## src/rtl/fetch_unit_with_reg.sv

```systemverilog
// Program-counter fetch stage: loads jump target, branch target or PC+1 every cycle.
// Latency: one cycle from sampled inputs to pc_out.
// Backpressure: none; the PC advances on every clock edge.

module register_10bit #(
    parameter int WIDTH = 10
) (
    input  logic             clk,
    input  logic             reset,
    input  logic             en,
    input  logic [WIDTH-1:0] din,
    output logic [WIDTH-1:0] dout
);

    always_ff @(posedge clk) begin
        if (reset) begin
            dout <= '0;
        end else if (en) begin
            dout <= din;
        end
    end

endmodule

module fetch_unit_with_reg #(
    parameter int                PC_WIDTH = 10,
    parameter logic [PC_WIDTH-1:0] RESET_PC = '0
) (
    input  logic                clk,
    input  logic                reset,
    input  logic                branch,
    input  logic                jump,
    input  logic [PC_WIDTH-1:0] branch_addr,
    input  logic [PC_WIDTH-1:0] jump_target,
    output logic [PC_WIDTH-1:0] pc_out
);

    logic [PC_WIDTH-1:0] next_pc;
    logic                reg_reset;

    // The register's own reset clears to zero, so a nonzero RESET_PC is
    // loaded through the data path instead.
    assign reg_reset = (RESET_PC == '0) ? reset : 1'b0;

    always_comb begin
        next_pc = pc_out + PC_WIDTH'(1);
        if (reset) begin
            next_pc = RESET_PC;
        end else if (jump) begin
            next_pc = jump_target;
        end else if (branch) begin
            next_pc = branch_addr;
        end
    end

    register_10bit #(
        .WIDTH (PC_WIDTH)
    ) u_pc_reg (
        .clk   (clk),
        .reset (reg_reset),
        .en    (1'b1),
        .din   (next_pc),
        .dout  (pc_out)
    );

endmodule

```

## config.mk

```make
export PLATFORM = asap7
export DESIGN_NAME = fetch_unit_with_reg
export DESIGN_NICKNAME = d
export VERILOG_FILES = /design/src/rtl/fetch_unit_with_reg.sv
export SDC_FILE = /design/constraint.sdc
export NUM_CORES = 1
export LEC_CHECK = 0
export ABC_AREA = 0
export BUFFER_PORTS_ARGS = -buffer_cell BUFx2_ASAP7_75t_R
export CAP_MARGIN = 0
export CORE_ASPECT_RATIO = 1.2
export CORE_MARGIN = 2.5
export CORE_UTILIZATION = 30
export CORNER = BC
export DETAILED_ROUTE_END_ITERATION = 6
export PLACE_DENSITY = 0.62
export SLEW_MARGIN = 40
export SYNTH_ARGS = -nofsm -noshare
export SYNTH_HDL_FRONTEND = slang
export SYNTH_SLANG_ARGS = --single-unit
```

## constraint.sdc

```tcl
# times in ps, capacitances in fF
create_clock -name clk -period 330 [get_ports clk]
set_input_delay 0 -clock clk [delete_from_list [all_inputs] [get_ports clk]]
set_output_delay 0 -clock clk [all_outputs]
set_load 1 [all_outputs]
```

# Word-level counts from Yosys, hierarchy flattened
# Index checks and enable logic that the tools add are counted.
totals:
  regBits: 10
  latchBits: 0
  mem_bits_rw: 0
  rom_bits: 0
  in_bits: 24
  wordCells: 4
  n_memories: 0
classes:
  n_addsub: 1
  n_mul: 0
  n_div: 0
  magnitude_cmp: 0
  eq_ne: 0
  shift: 0
  mux: 2
  bitwise: 0
  n_reduce_logical: 0
ops:
  columns: ["cell", "n"]
  rows:
  - ["10-bit 2-to-1 mux", 2]
  - ["10-bit by 1-bit adder with 10-bit output, second input constant", 1]

# Logic depth before layout (Yosys ltp)
# Gate-level depths: netlist of the first run.
logic_depth:
  depth_word: 3
  mapped_depth: 5
  depth_no_buf: 4

# Modules after synthesis
# Synthesis of the first run repeated with hierarchy kept, for this count alone.
hier_totals:
  hier_cells: 123
  hier_area_um2: 13.501
by_module_without_submodules:
  columns: ["module", "n_inst", "cells_per_inst", "area_each_um2", "seq_area_each_um2"]
  rows:
  - ["fetch_unit_with_reg", 1, 70, 6.853, 0.000]
  - ["register_10bit", 1, 53, 6.648, 2.916]

# Least setup slack after synthesis of the first run
# Ideal clock, no wire load.
synth_timing:
  kind: "register to register"
  from: "register u_pc_reg.dout[0]"
  to: "register u_pc_reg.dout[3]"
  setup_ps: 10.1
  t_arrival_ps: 149.1
  path_slack_ps: 170.8
  stages_incl_launch_ff: 5
  n_path_buf: 0
  period_less_slack_ps: 159.2
  path_cell_list: "DFFHQNx1 OR4x2 AND2x2 AO221x1 OA211x2"
synth_via:
  elab_chain_len: 3
synth_rtl:
  columns: ["item", "line", "source"]
  rows:
  - ["start, declared", "12", "output logic [WIDTH-1:0] dout"]
  - ["start signal, assigned", "19", "dout <= din;"]
  - ["10-bit by 1-bit adder with 10-bit output", "46", "next_pc = pc_out + PC_WIDTH'(1);"]
  - ["10-bit 2-to-1 mux", "51", "end else if (branch) begin"]
  - ["10-bit 2-to-1 mux", "49", "end else if (jump) begin"]
# No other way between the ends.
# A chain may end at the register's enable or synchronous reset.

# Final worst setup path of the first run
layout_timing:
  from: "register u_pc_reg.dout[0]"
  to: "register u_pc_reg.dout[9]"
# Same word-level chain as after synthesis.

==> results of run 1 <==
[worst max path at each step]
stage / endpoint / depth (start not counted)
finish: u_pc_reg.dout[9]$_SDFF_PP0_ / 5
global route: u_pc_reg.dout[9]$_SDFF_PP0_ / 5
CTS: u_pc_reg.dout[9]$_SDFF_PP0_ / 5
detailed placement: u_pc_reg.dout[3]$_SDFF_PP0_ / 4
global placement: u_pc_reg.dout[3]$_SDFF_PP0_ / 4
floorplan: u_pc_reg.dout[3]$_SDFF_PP0_ / 4
[critical path, cell delays in order (launching register included)]
cell,delay (ps)
DFFHQNx1,50
OR4x2,44
OR3x2,30
XNOR2x1,16
AOI211x1,11
BUFx2,15
[metal layers]
metal,GRT usage (%),up-vias,part of all wire [%]
M1,-,369,-
M2,5.63,448,32
M3,5.61,57,43
M4,2.89,22,16
M5,1.77,0,8.5
M6,0,0,0
M7,0,-,0
[cells in the mapped netlist]
| library cell | n |
|---|---|
| INVx1 | 12 |
| AO21x1 | 11 |
| DFFHQNx1 | 10 |
| OA21x2 | 9 |
| AND3x1 | 4 |
| OA211x2 | 4 |
| OAI21x1 | 4 |
| AND2x2 | 3 |
| OR3x1 | 3 |
| XNOR2x1 | 3 |
| AO221x1 | 1 |
| AOI211x1 | 1 |
| AOI21x1 | 1 |
| BUFx2 | 1 |
| BUFx6f | 1 |
| INVx2 | 1 |
| NAND2x1 | 1 |
| NOR2x1 | 1 |
| OR2x2 | 1 |
| OR3x2 | 1 |
| OR4x1 | 1 |
| OR4x2 | 1 |
| OR5x2 | 1 |
| XOR2x2 | 1 |
[what timing repair did]
action / 4_1_cts / 5_1_grt
setup endpoints to repair: 0 / 0
hold buffers: 17 / 1
endpoints found under the hold margin: 10 / 1
[cell type report]
class / instances / area share, %
Sequential cell: 10 / 20.4
Timing Repair Buffer: 51 / 26.0
Clock buffer: 4 / 2.34
Multi-Input combinational cell: 52 / 38.6
Tap cell: 42 / 8.56
Inverter: 13 / 4.08
[logic make-up after synthesis]
logic type      Yosys count
xor+xnor                  4
simple gates             17
compound gates           31
flops                    10
buf+inv                  15
[metrics by stage]
| stage | worst slack, ps | power [mW] | utilization, % |
|---|---|---|---|
| 3_3_place_gp | 168 | 0.0872 | 44.4 |
| 2_1_floorplan | 171 | 0.0756 | - |
| 3_5_place_dp | 167 | 0.0875 | 44.4 |
| 4_1_cts | 158 | 0.128 | 50.0 |
| 5_1_grt | 151 | 0.132 | 50.2 |
| 6_report | 156 | 0.128 | 50.2 |
[report_power, final]
| part | total, mW | internal [mW] | switching (mW) |
|---|---|---|---|
| clock network | 0.0373 | 0.0195 | 0.0178 |
| logic | 0.0375 | 0.0234 | 0.0141 |
| registers | 0.0534 | 0.0491 | 0.00425 |
==> impl_metrics.env, run 1 <==
export IMPL_num_nets_final=155
export IMPL_yosys_area_share_simple_pct=17.2
export IMPL_synth_seq_cells=10
export IMPL_reg2reg_from="u_pc_reg.dout[0]$_SDFF_PP0_"
export IMPL_largest_reg_flops=10
export IMPL_multiInputGateArea_um2=5.53
export IMPL_syn_nets=101
export IMPL_m3_length_um=120
export IMPL_clock_skew_ps=1.42
export IMPL_htreeDepth=1
export IMPL_io_pins=34
export IMPL_synth_comb_area_leader="compound AO/OA/AOI/OAI gates"
export IMPL_cp_max_fo=6
export IMPL_place_area_um2=12.7
export IMPL_clockRootBuffer="BUFx2"
export IMPL_largestRegisters="u_pc_reg.dout x10"
export IMPL_cts_sinks=10
export IMPL_hold_path_depth=3
export IMPL_die_area_um2=112
export IMPL_syn_to_final_growth_pct=54.7
export IMPL_regArea_um2=2.92
export IMPL_reg2reg_to="u_pc_reg.dout[9]$_SDFF_PP0_"
export IMPL_clock_fmax_ghz=5.74
export IMPL_rsz0062_at_grt="false"
export IMPL_num_antenna_cells=0
export IMPL_min_path_type="input port to flop"
export IMPL_cts_clk_slew_worst_paths_ps=16
export IMPL_yosysWarnings=1
export IMPL_clock_path_buffers=2
export IMPL_synth_avg_cell_area_um2=0.120
export IMPL_netlist_top_cells_area="DFFHQNx1 (32%), AO21x1 (10%), OA21x2 (9.9%)"
export IMPL_worst_ep_required_time_ps=353
export IMPL_drtIter0Drc=23
export IMPL_min_period_ps=174
export IMPL_yosysSeqAreaShare_pct=31.5
export IMPL_postSynthCellCount=77
export IMPL_synth_largest_area_cell="DFFHQNx1"
export IMPL_m2Wirelength_um=91
export IMPL_grt_total_usage_pct=3.19
export IMPL_fp_dieW_um=10.1
export IMPL_grt_max_degree=13
export IMPL_min_to="u_pc_reg.dout[0]$_SDFF_PP0_"
export IMPL_ant_nets=0
export IMPL_fin_crit_sh_pct=52.8
export IMPL_numCtsBuffers=3
export IMPL_hold_viol=0
export IMPL_overflow=0
export IMPL_slew_violations=0
export IMPL_dp_hpwl_um=231
export IMPL_syn_area_um2=9.24
export IMPL_worst_pin_slew_ps=58.5
export IMPL_start_util_pct=32.5
export IMPL_critPathKind="flop to flop"
export IMPL_drc=0
export IMPL_layout_commonest_cell="BUFx2"
export IMPL_reg2reg_depth=5
export IMPL_vias=896
export IMPL_fillers=179
export IMPL_placed_cells=150
export IMPL_tritoncts="built"
export IMPL_clock_latency_ps=30
export IMPL_num_rows=21
export IMPL_synthAdderAreaFrac_pct=0
export IMPL_final_cell_mix="BUFx2 (54), INVx1 (12), AO21x1 (11)"
export IMPL_status="finished clean"
export IMPL_routed_wl_um=282
export IMPL_drive_gt1_share_pct=59.2
export IMPL_p_per_area_nw_per_um2=8960
export IMPL_stdcell_count=172
export IMPL_cp_end_kind="flop"
export IMPL_crit_start="u_pc_reg.dout[0]$_SDFF_PP0_"
export IMPL_dr_wl_m4_um=46
export IMPL_synth_distinct_cells=24
export IMPL_cts_resized_gates=0
export IMPL_peakVddDrop_mv=3.53
export IMPL_gp_congestion=0.448
export IMPL_yosysTopAreaCellShare_pct=31.5
export IMPL_cts_setup_buffers=0
export IMPL_fin_hold_ws_ps=0.628
export IMPL_synth_compound_area_share_pct=35.2
export IMPL_largest_register="u_pc_reg.dout"
export IMPL_cp_arrival_ps=198
export IMPL_die_height_um=11.1
export IMPL_port_buffers=33
export IMPL_setup_violations=0
export IMPL_fin_area_um2=14.3
export IMPL_power_leakage_nw=7.79
export IMPL_grt_pass1_vias=977
export IMPL_max_slew_margin_pct=81.7
export IMPL_hp_start="jump_target[0]"
export IMPL_wl_per_cell_um=1.64
export IMPL_start_kind="flop"
export IMPL_viasPerCell=5.21
export IMPL_grt_first_pass_wirelength_um=445
export IMPL_fin_setup_tns_ps=0
export IMPL_ff2ff_setup_slack_ps=156
export IMPL_dr_pass1_iters=4
export IMPL_design_core_area_um2=28.5
export IMPL_synth_xor_area_share_pct=7.41
export IMPL_cap_violations=0
(Power assumes the default switching activity.)
==> run 2, diff against run 1 <==
- ABC_AREA: 0 -> 1
- PLACE_DENSITY: 0.62 -> 0.61
- clock period: 330 -> 180 ps (I/O delays scaled with it)
==> run 2 against run 1 <==
  * Cell area increased by 16%
  * Count of clock-buffer cells in the layout decreased by 1
  * Combinational power increased by 120%
  * First-iteration DRC count decreased by 74%
  * Non-clock buffer count increased by 12
  * Clock skew decreased by 0.18 ps
  * Synthesized area increased by 16%
  * Routed wire length increased by 1.1%
  * Critical path type unchanged
==> impl_metrics.env, run 2 <==
export IMPL_status="finished clean"
export IMPL_start_kind="flop"
export IMPL_dr_pass1_iters=4
export IMPL_dp_hpwl_um=234
export IMPL_clock_fmax_ghz=6.10
export IMPL_layout_commonest_cell="BUFx2"
export IMPL_fin_setup_tns_ps=0
export IMPL_overflow=0
export IMPL_multiInputGateArea_um2=6.53
export IMPL_reg2reg_from="u_pc_reg.dout[0]$_SDFF_PP0_"
export IMPL_p_int_mw=0.156
export IMPL_rsz0062_at_grt="false"
export IMPL_dr_wl_m4_um=30
export IMPL_hold_viol=0
export IMPL_tritoncts="built"
export IMPL_synth_avg_cell_area_um2=0.111
export IMPL_hold_path_depth=3
export IMPL_num_rows=23
export IMPL_setup_violations=0
export IMPL_synth_seq_cells=10
export IMPL_port_buffers=33
export IMPL_netlist_top_cells_area="DFFHQNx1 (27%), AOI21x1 (18%), AO21x1 (11%)"
export IMPL_die_area_um2=121
export IMPL_largest_reg_flops=10
export IMPL_fp_dieW_um=10.5
export IMPL_hp_start="reset"
export IMPL_p_sw_mw=0.0730
export IMPL_numCtsBuffers=3
export IMPL_syn_nets=121
export IMPL_m3_length_um=125
export IMPL_yosysWarnings=1
export IMPL_fin_hold_ws_ps=4.24
export IMPL_top_layer_used="M5"
export IMPL_ff2ff_setup_slack_ps=16
export IMPL_grt_pass1_vias=1095
export IMPL_grt_max_degree=18
export IMPL_cts_clk_slew_worst_paths_ps=14
export IMPL_pwr_share_clk_pct=22.3
export IMPL_syn_to_final_growth_pct=54.6
export IMPL_synth_distinct_cells=15
export IMPL_drtIter0Drc=6
export IMPL_power_leakage_nw=8.25
export IMPL_vias=986
export IMPL_grt_first_pass_wirelength_um=467
export IMPL_dpl_worst_slack_ps=25.8
export IMPL_stdcell_count=205
export IMPL_largest_register="u_pc_reg.dout"
export IMPL_num_antenna_cells=0
export IMPL_ys_async_sr_fraction_pct=0
export IMPL_yosysTopAreaCellShare_pct=27.1
export IMPL_clock_latency_ps=28
export IMPL_p_per_area_nw_per_um2=13800
export IMPL_fillers=198
export IMPL_reg2reg_to="u_pc_reg.dout[8]$_SDFF_PP0_"
export IMPL_reg2reg_depth=7
export IMPL_slew_violations=0
export IMPL_fin_crit_sh_pct=91.1
export IMPL_critPathKind="flop to flop"
export IMPL_gp_congestion=0.457
export IMPL_regArea_um2=2.92
export IMPL_largestRegisters="u_pc_reg.dout x10"
export IMPL_power_frac_seq_pct=41.9
export IMPL_design_core_area_um2=33.5
export IMPL_cap_violations=0
export IMPL_peakVddDrop_mv=4.60
export IMPL_cts_sinks=10
export IMPL_min_path_type="input port to flop"
export IMPL_drive_gt1_share_pct=49.1
export IMPL_clock_skew_ps=1.24
export IMPL_clock_path_buffers=2
export IMPL_drc=0
export IMPL_num_nets_final=185
export IMPL_io_pins=34
export IMPL_worst_pin_slew_ps=58.8
export IMPL_routed_wl_um=285
export IMPL_die_height_um=11.6
export IMPL_synth_common_cells="INVx1 (19), AOI21x1 (17), AO21x1 (13)"
export IMPL_postSynthCellCount=97
export IMPL_synth_most_common_cell="INVx1"
export IMPL_cp_arrival_ps=186
export IMPL_max_slew_margin_pct=81.6
export IMPL_wl_per_cell_um=1.39
export IMPL_m2Wirelength_um=90
export IMPL_yosysSeqAreaShare_pct=27.1
export IMPL_placed_cells=172
export IMPL_cts_setup_buffers=0
export IMPL_start_util_pct=32.0
export IMPL_sw_frac_of_total_pct=31.9
export IMPL_worst_slack_ps=16.0
export IMPL_grt_total_usage_pct=2.99
export IMPL_clockRootBuffer="BUFx2"
export IMPL_syn_area_um2=10.7
export IMPL_synth_largest_area_cell="DFFHQNx1"
export IMPL_ys_flop_type="DFFHQNx1"
export IMPL_viasPerCell=4.81
export IMPL_min_period_ps=164
export IMPL_final_cell_mix="BUFx2 (66), INVx1 (19), AOI21x1 (17)"
export IMPL_htreeDepth=1
export IMPL_power_frac_comb_pct=35.8
export IMPL_min_to="u_pc_reg.dout[2]$_SDFF_PP0_"
export IMPL_ant_nets=0
export IMPL_cp_max_fo=4
export IMPL_cts_resized_gates=0
export IMPL_worst_ep_required_time_ps=202
export IMPL_total_power_mw=0.229
export IMPL_cp_end_kind="flop"
==> run 2: final cells by class <==
cell class	count	share of cell area, %
timing repair buffer	63	27.7
clock buffer	3	1.32
inverter	22	6.06
tap	46	8.08
sequential	10	17.6
multi-input combinational	61	39.3
==> run 2: cell families (layout without fill, tap and decap cells) <==
family                    after synthesis  count (layout)  synth area share (%)
AOI/OAI and AO/OA                      37              37                  38.3
xor gates and xnor gates                2               2                  2.99
buffers and inverters                  26              88                  12.1
DFF                                    10              10                  27.1
and+or+nand+nor                        22              22                  19.5
==> run 2: stage by stage <==
stage	util (%)	area [um2]
finish	49.5	16.6
global placement	42.3	14.2
global route	49.5	16.6
detailed placement	42.3	14.2
floorplan	-	10.7
CTS	49.5	16.6
==> run 2: worst max-delay path, cell delays in order, from the launching register on <==
cell,delay [ps]
DFFHQNx1,47
NOR2x2,18
NAND2x2,17
NOR2x2,15
XOR2x2,27
AOI21x1,8
AOI21x1,10
BUFx2,14
==> run 2: timing repair <==
item,4_1_cts,5_1_grt
setup endpoints to repair,0,0
hold buffers,30,0
hold endpoints to repair,10,0
==> run 2: worst max path at each step <==
stage                                      startpoint                     endpoint  slack (ps)  cells after the start
after floorplan           u_pc_reg.dout[0]$_SDFF_PP0_  u_pc_reg.dout[8]$_SDFF_PP0_          31                      6
after detailed placement  u_pc_reg.dout[0]$_SDFF_PP0_  u_pc_reg.dout[8]$_SDFF_PP0_          26                      6
after CTS                 u_pc_reg.dout[0]$_SDFF_PP0_  u_pc_reg.dout[8]$_SDFF_PP0_          16                      7
after global routing      u_pc_reg.dout[0]$_SDFF_PP0_  u_pc_reg.dout[8]$_SDFF_PP0_          11                      7
final                     u_pc_reg.dout[0]$_SDFF_PP0_  u_pc_reg.dout[8]$_SDFF_PP0_          16                      7
after global placement    u_pc_reg.dout[0]$_SDFF_PP0_  u_pc_reg.dout[8]$_SDFF_PP0_          28                      6
==> run 2: layer usage <==
metal | up-vias | track usage [%]
M1 | 431 | -
M2 | 490 | 4.74
M3 | 45 | 5.61
M4 | 20 | 1.51
M5 | 0 | 2.96
M6 | 0 | 0
M7 | - | 0
==> run 2: power by group through the flow <==
| stage | Sequential [mW] | Clock [mW] | Combinational [mW] |
|---|---|---|---|
| finish | 0.0959 | 0.0509 | 0.0820 |
| global placement | 0.0983 | 0 | 0.0663 |
| detailed placement | 0.0983 | 0 | 0.0667 |
| floorplan | 0.0979 | 0 | 0.0452 |
| global route | 0.0963 | 0.0536 | 0.0868 |
| CTS | 0.0959 | 0.0518 | 0.0827 |
==> run 3, diff against run 2 <==
- RECOVER_POWER: not set -> 50
==> run 3 against run 2 <==
  * First-iteration DRC count unchanged
  * Cell count unchanged
  * Register-to-register slack about the same
  * Clock power about the same
  * Sequential share of layout area about the same
  * Non-clock buffer count unchanged
  * Hold slack about the same
  * Maximum frequency about the same
  * Power decreased by 0.17%
  * Routed wire length unchanged
  * Cell area decreased by 0.18%
  * Global-route usage unchanged
  * Critical path type unchanged
  * Critical endpoint unchanged
  * Largest cell class unchanged
  * Largest power group unchanged
==> impl_metrics.env, run 3 (same netlist as run 2, synthesis figures left out) <==
export IMPL_wl_per_cell_um=1.39
export IMPL_clockRootBuffer="BUFx2"
export IMPL_setup_violations=0
export IMPL_overflow=0
export IMPL_largest_reg_flops=10
export IMPL_drc=0
export IMPL_vias=986
export IMPL_grt_pass1_vias=1095
export IMPL_worst_ep_required_time_ps=202
export IMPL_die_area_um2=121
export IMPL_rsz0062_at_grt="false"
export IMPL_viasPerCell=4.81
export IMPL_worst_pin_slew_ps=58.8
export IMPL_fin_crit_sh_pct=91.1
export IMPL_grt_first_pass_wirelength_um=467
export IMPL_critPathKind="flop to flop"
export IMPL_num_antenna_cells=0
export IMPL_peakVddDrop_mv=4.60
export IMPL_dr_pass1_iters=4
export IMPL_largest_register="u_pc_reg.dout"
export IMPL_clock_latency_ps=28
export IMPL_ant_nets=0
export IMPL_cts_setup_buffers=0
export IMPL_slowest_delay_ps=47
export IMPL_worst_slack_ps=16.0
export IMPL_htreeDepth=1
export IMPL_start_util_pct=32.0
export IMPL_start_kind="flop"
export IMPL_grt_total_usage_pct=2.99
export IMPL_dp_hpwl_um=234
export IMPL_cp_arrival_ps=186
export IMPL_total_power_mw=0.228
export IMPL_cts_clk_slew_worst_paths_ps=14
export IMPL_cp_max_fo=4
export IMPL_utilization_pct=49.4
export IMPL_fp_dieW_um=10.5
export IMPL_cp_cell_sequence="NOR2x2, NAND2x2, NOR2x2, XOR2x2, AOI21x1, AOI21x1, BUFx2"
export IMPL_cts_sinks=10
export IMPL_routed_wl_um=285
export IMPL_power_leakage_nw=8.22
export IMPL_syn_to_final_growth_pct=54.3
export IMPL_largestRegisters="u_pc_reg.dout x10"
export IMPL_gp_congestion=0.457
export IMPL_slew_violations=0
export IMPL_numCtsBuffers=3
export IMPL_cp_slowest_cell="DFFHQNx1"
export IMPL_num_rows=23
export IMPL_layout_commonest_cell="BUFx2"
export IMPL_grt_max_degree=18
export IMPL_clock_fmax_ghz=6.10
export IMPL_min_path_type="input port to flop"
export IMPL_dpl_worst_slack_ps=25.8
export IMPL_cp_end_kind="flop"
export IMPL_clock_path_buffers=2
export IMPL_place_area_um2=14.2
export IMPL_die_height_um=11.6
export IMPL_fin_setup_tns_ps=0
export IMPL_port_buffers=33
export IMPL_tritoncts="built"
export IMPL_min_period_ps=164
export IMPL_max_slew_margin_pct=81.6
export IMPL_drtIter0Drc=6
export IMPL_p_per_area_nw_per_um2=13800
export IMPL_io_pins=34
export IMPL_fin_area_um2=16.6
export IMPL_drive_gt1_share_pct=47.8
export IMPL_status="finished clean"
export IMPL_design_core_area_um2=33.5
export IMPL_cap_violations=0
export IMPL_final_cell_mix="BUFx2 (66), INVx1 (21), AOI21x1 (17)"
export IMPL_clock_skew_ps=1.24
export IMPL_num_nets_final=185
export IMPL_hold_viol=0
-- run 3: cell count changes in the layout (fill, tap and decap cells not counted) --
cell / previous run / this run
INVx1: 19 / 21
INVx2: 3 / 1
-- run 3: critical path: cells and delay by family, from the launching register on --
kind            cells  cell delay, ps
flops               1              47
compound gates      2              17
simple gates        3              51
xor+xnor            1              27
buf+inv             1              14
-- run 3: worst paths after layout --
path,startpoint,to,slack [ps],cells after the start
setup / recovery,u_pc_reg.dout[0]$_SDFF_PP0_,u_pc_reg.dout[8]$_SDFF_PP0_,16,7
hold / removal,reset,u_pc_reg.dout[2]$_SDFF_PP0_,4,3
setup reg to reg,u_pc_reg.dout[0]$_SDFF_PP0_,u_pc_reg.dout[8]$_SDFF_PP0_,16,7
hold reg to reg,u_pc_reg.dout[9]$_SDFF_PP0_,u_pc_reg.dout[9]$_SDFF_PP0_,64,4
-- run 3: cell type report --
cell class | instances | area [um2]
flip-flops and latches | 10 | 2.92
inverters | 22 | 0.977
well taps | 46 | 1.34
fillers | 195 | 17.0
multi-input cells | 61 | 6.53
repair buffers | 63 | 4.59
clock buffers | 3 | 0.219
-- run 3: report_power, final --
| part | total (mW) | internal (mW) | switching [mW] | leakage [nW] |
|---|---|---|---|---|
| Sequential | 0.0956 | 0.0901 | 0.00554 | 1.59 |
| Clock | 0.0509 | 0.0225 | 0.0284 | 0.130 |
| Combinational | 0.0819 | 0.0432 | 0.0387 | 6.50 |
-- run 3: repair_timing --
action,4_1_cts,5_1_grt
hold buffers,30,0
gates resized for setup,0,0
hold endpoints to repair,10,0
-- run 3: stage by stage --
stage / hold WS, ps / std cells
after CTS: 2.80 / 205
final: 4.24 / 205
after global placement: 18.2 / 172
after detailed placement: 18.1 / 172
after global routing: 5.45 / 205
after floorplan: 4.25 / 97
-- run 3: layer usage --
layer | vias to the layer above | share of wire, % | routed length (um) | global-route usage [%]
M1 | 431 | - | - | -
M2 | 490 | 32 | 90 | 4.74
M3 | 45 | 44 | 125 | 5.61
M4 | 20 | 11 | 30 | 1.51
M5 | 0 | 13 | 38 | 2.96
M6 | 0 | 0 | 0 | 0
M7 | - | 0 | 0 | 0
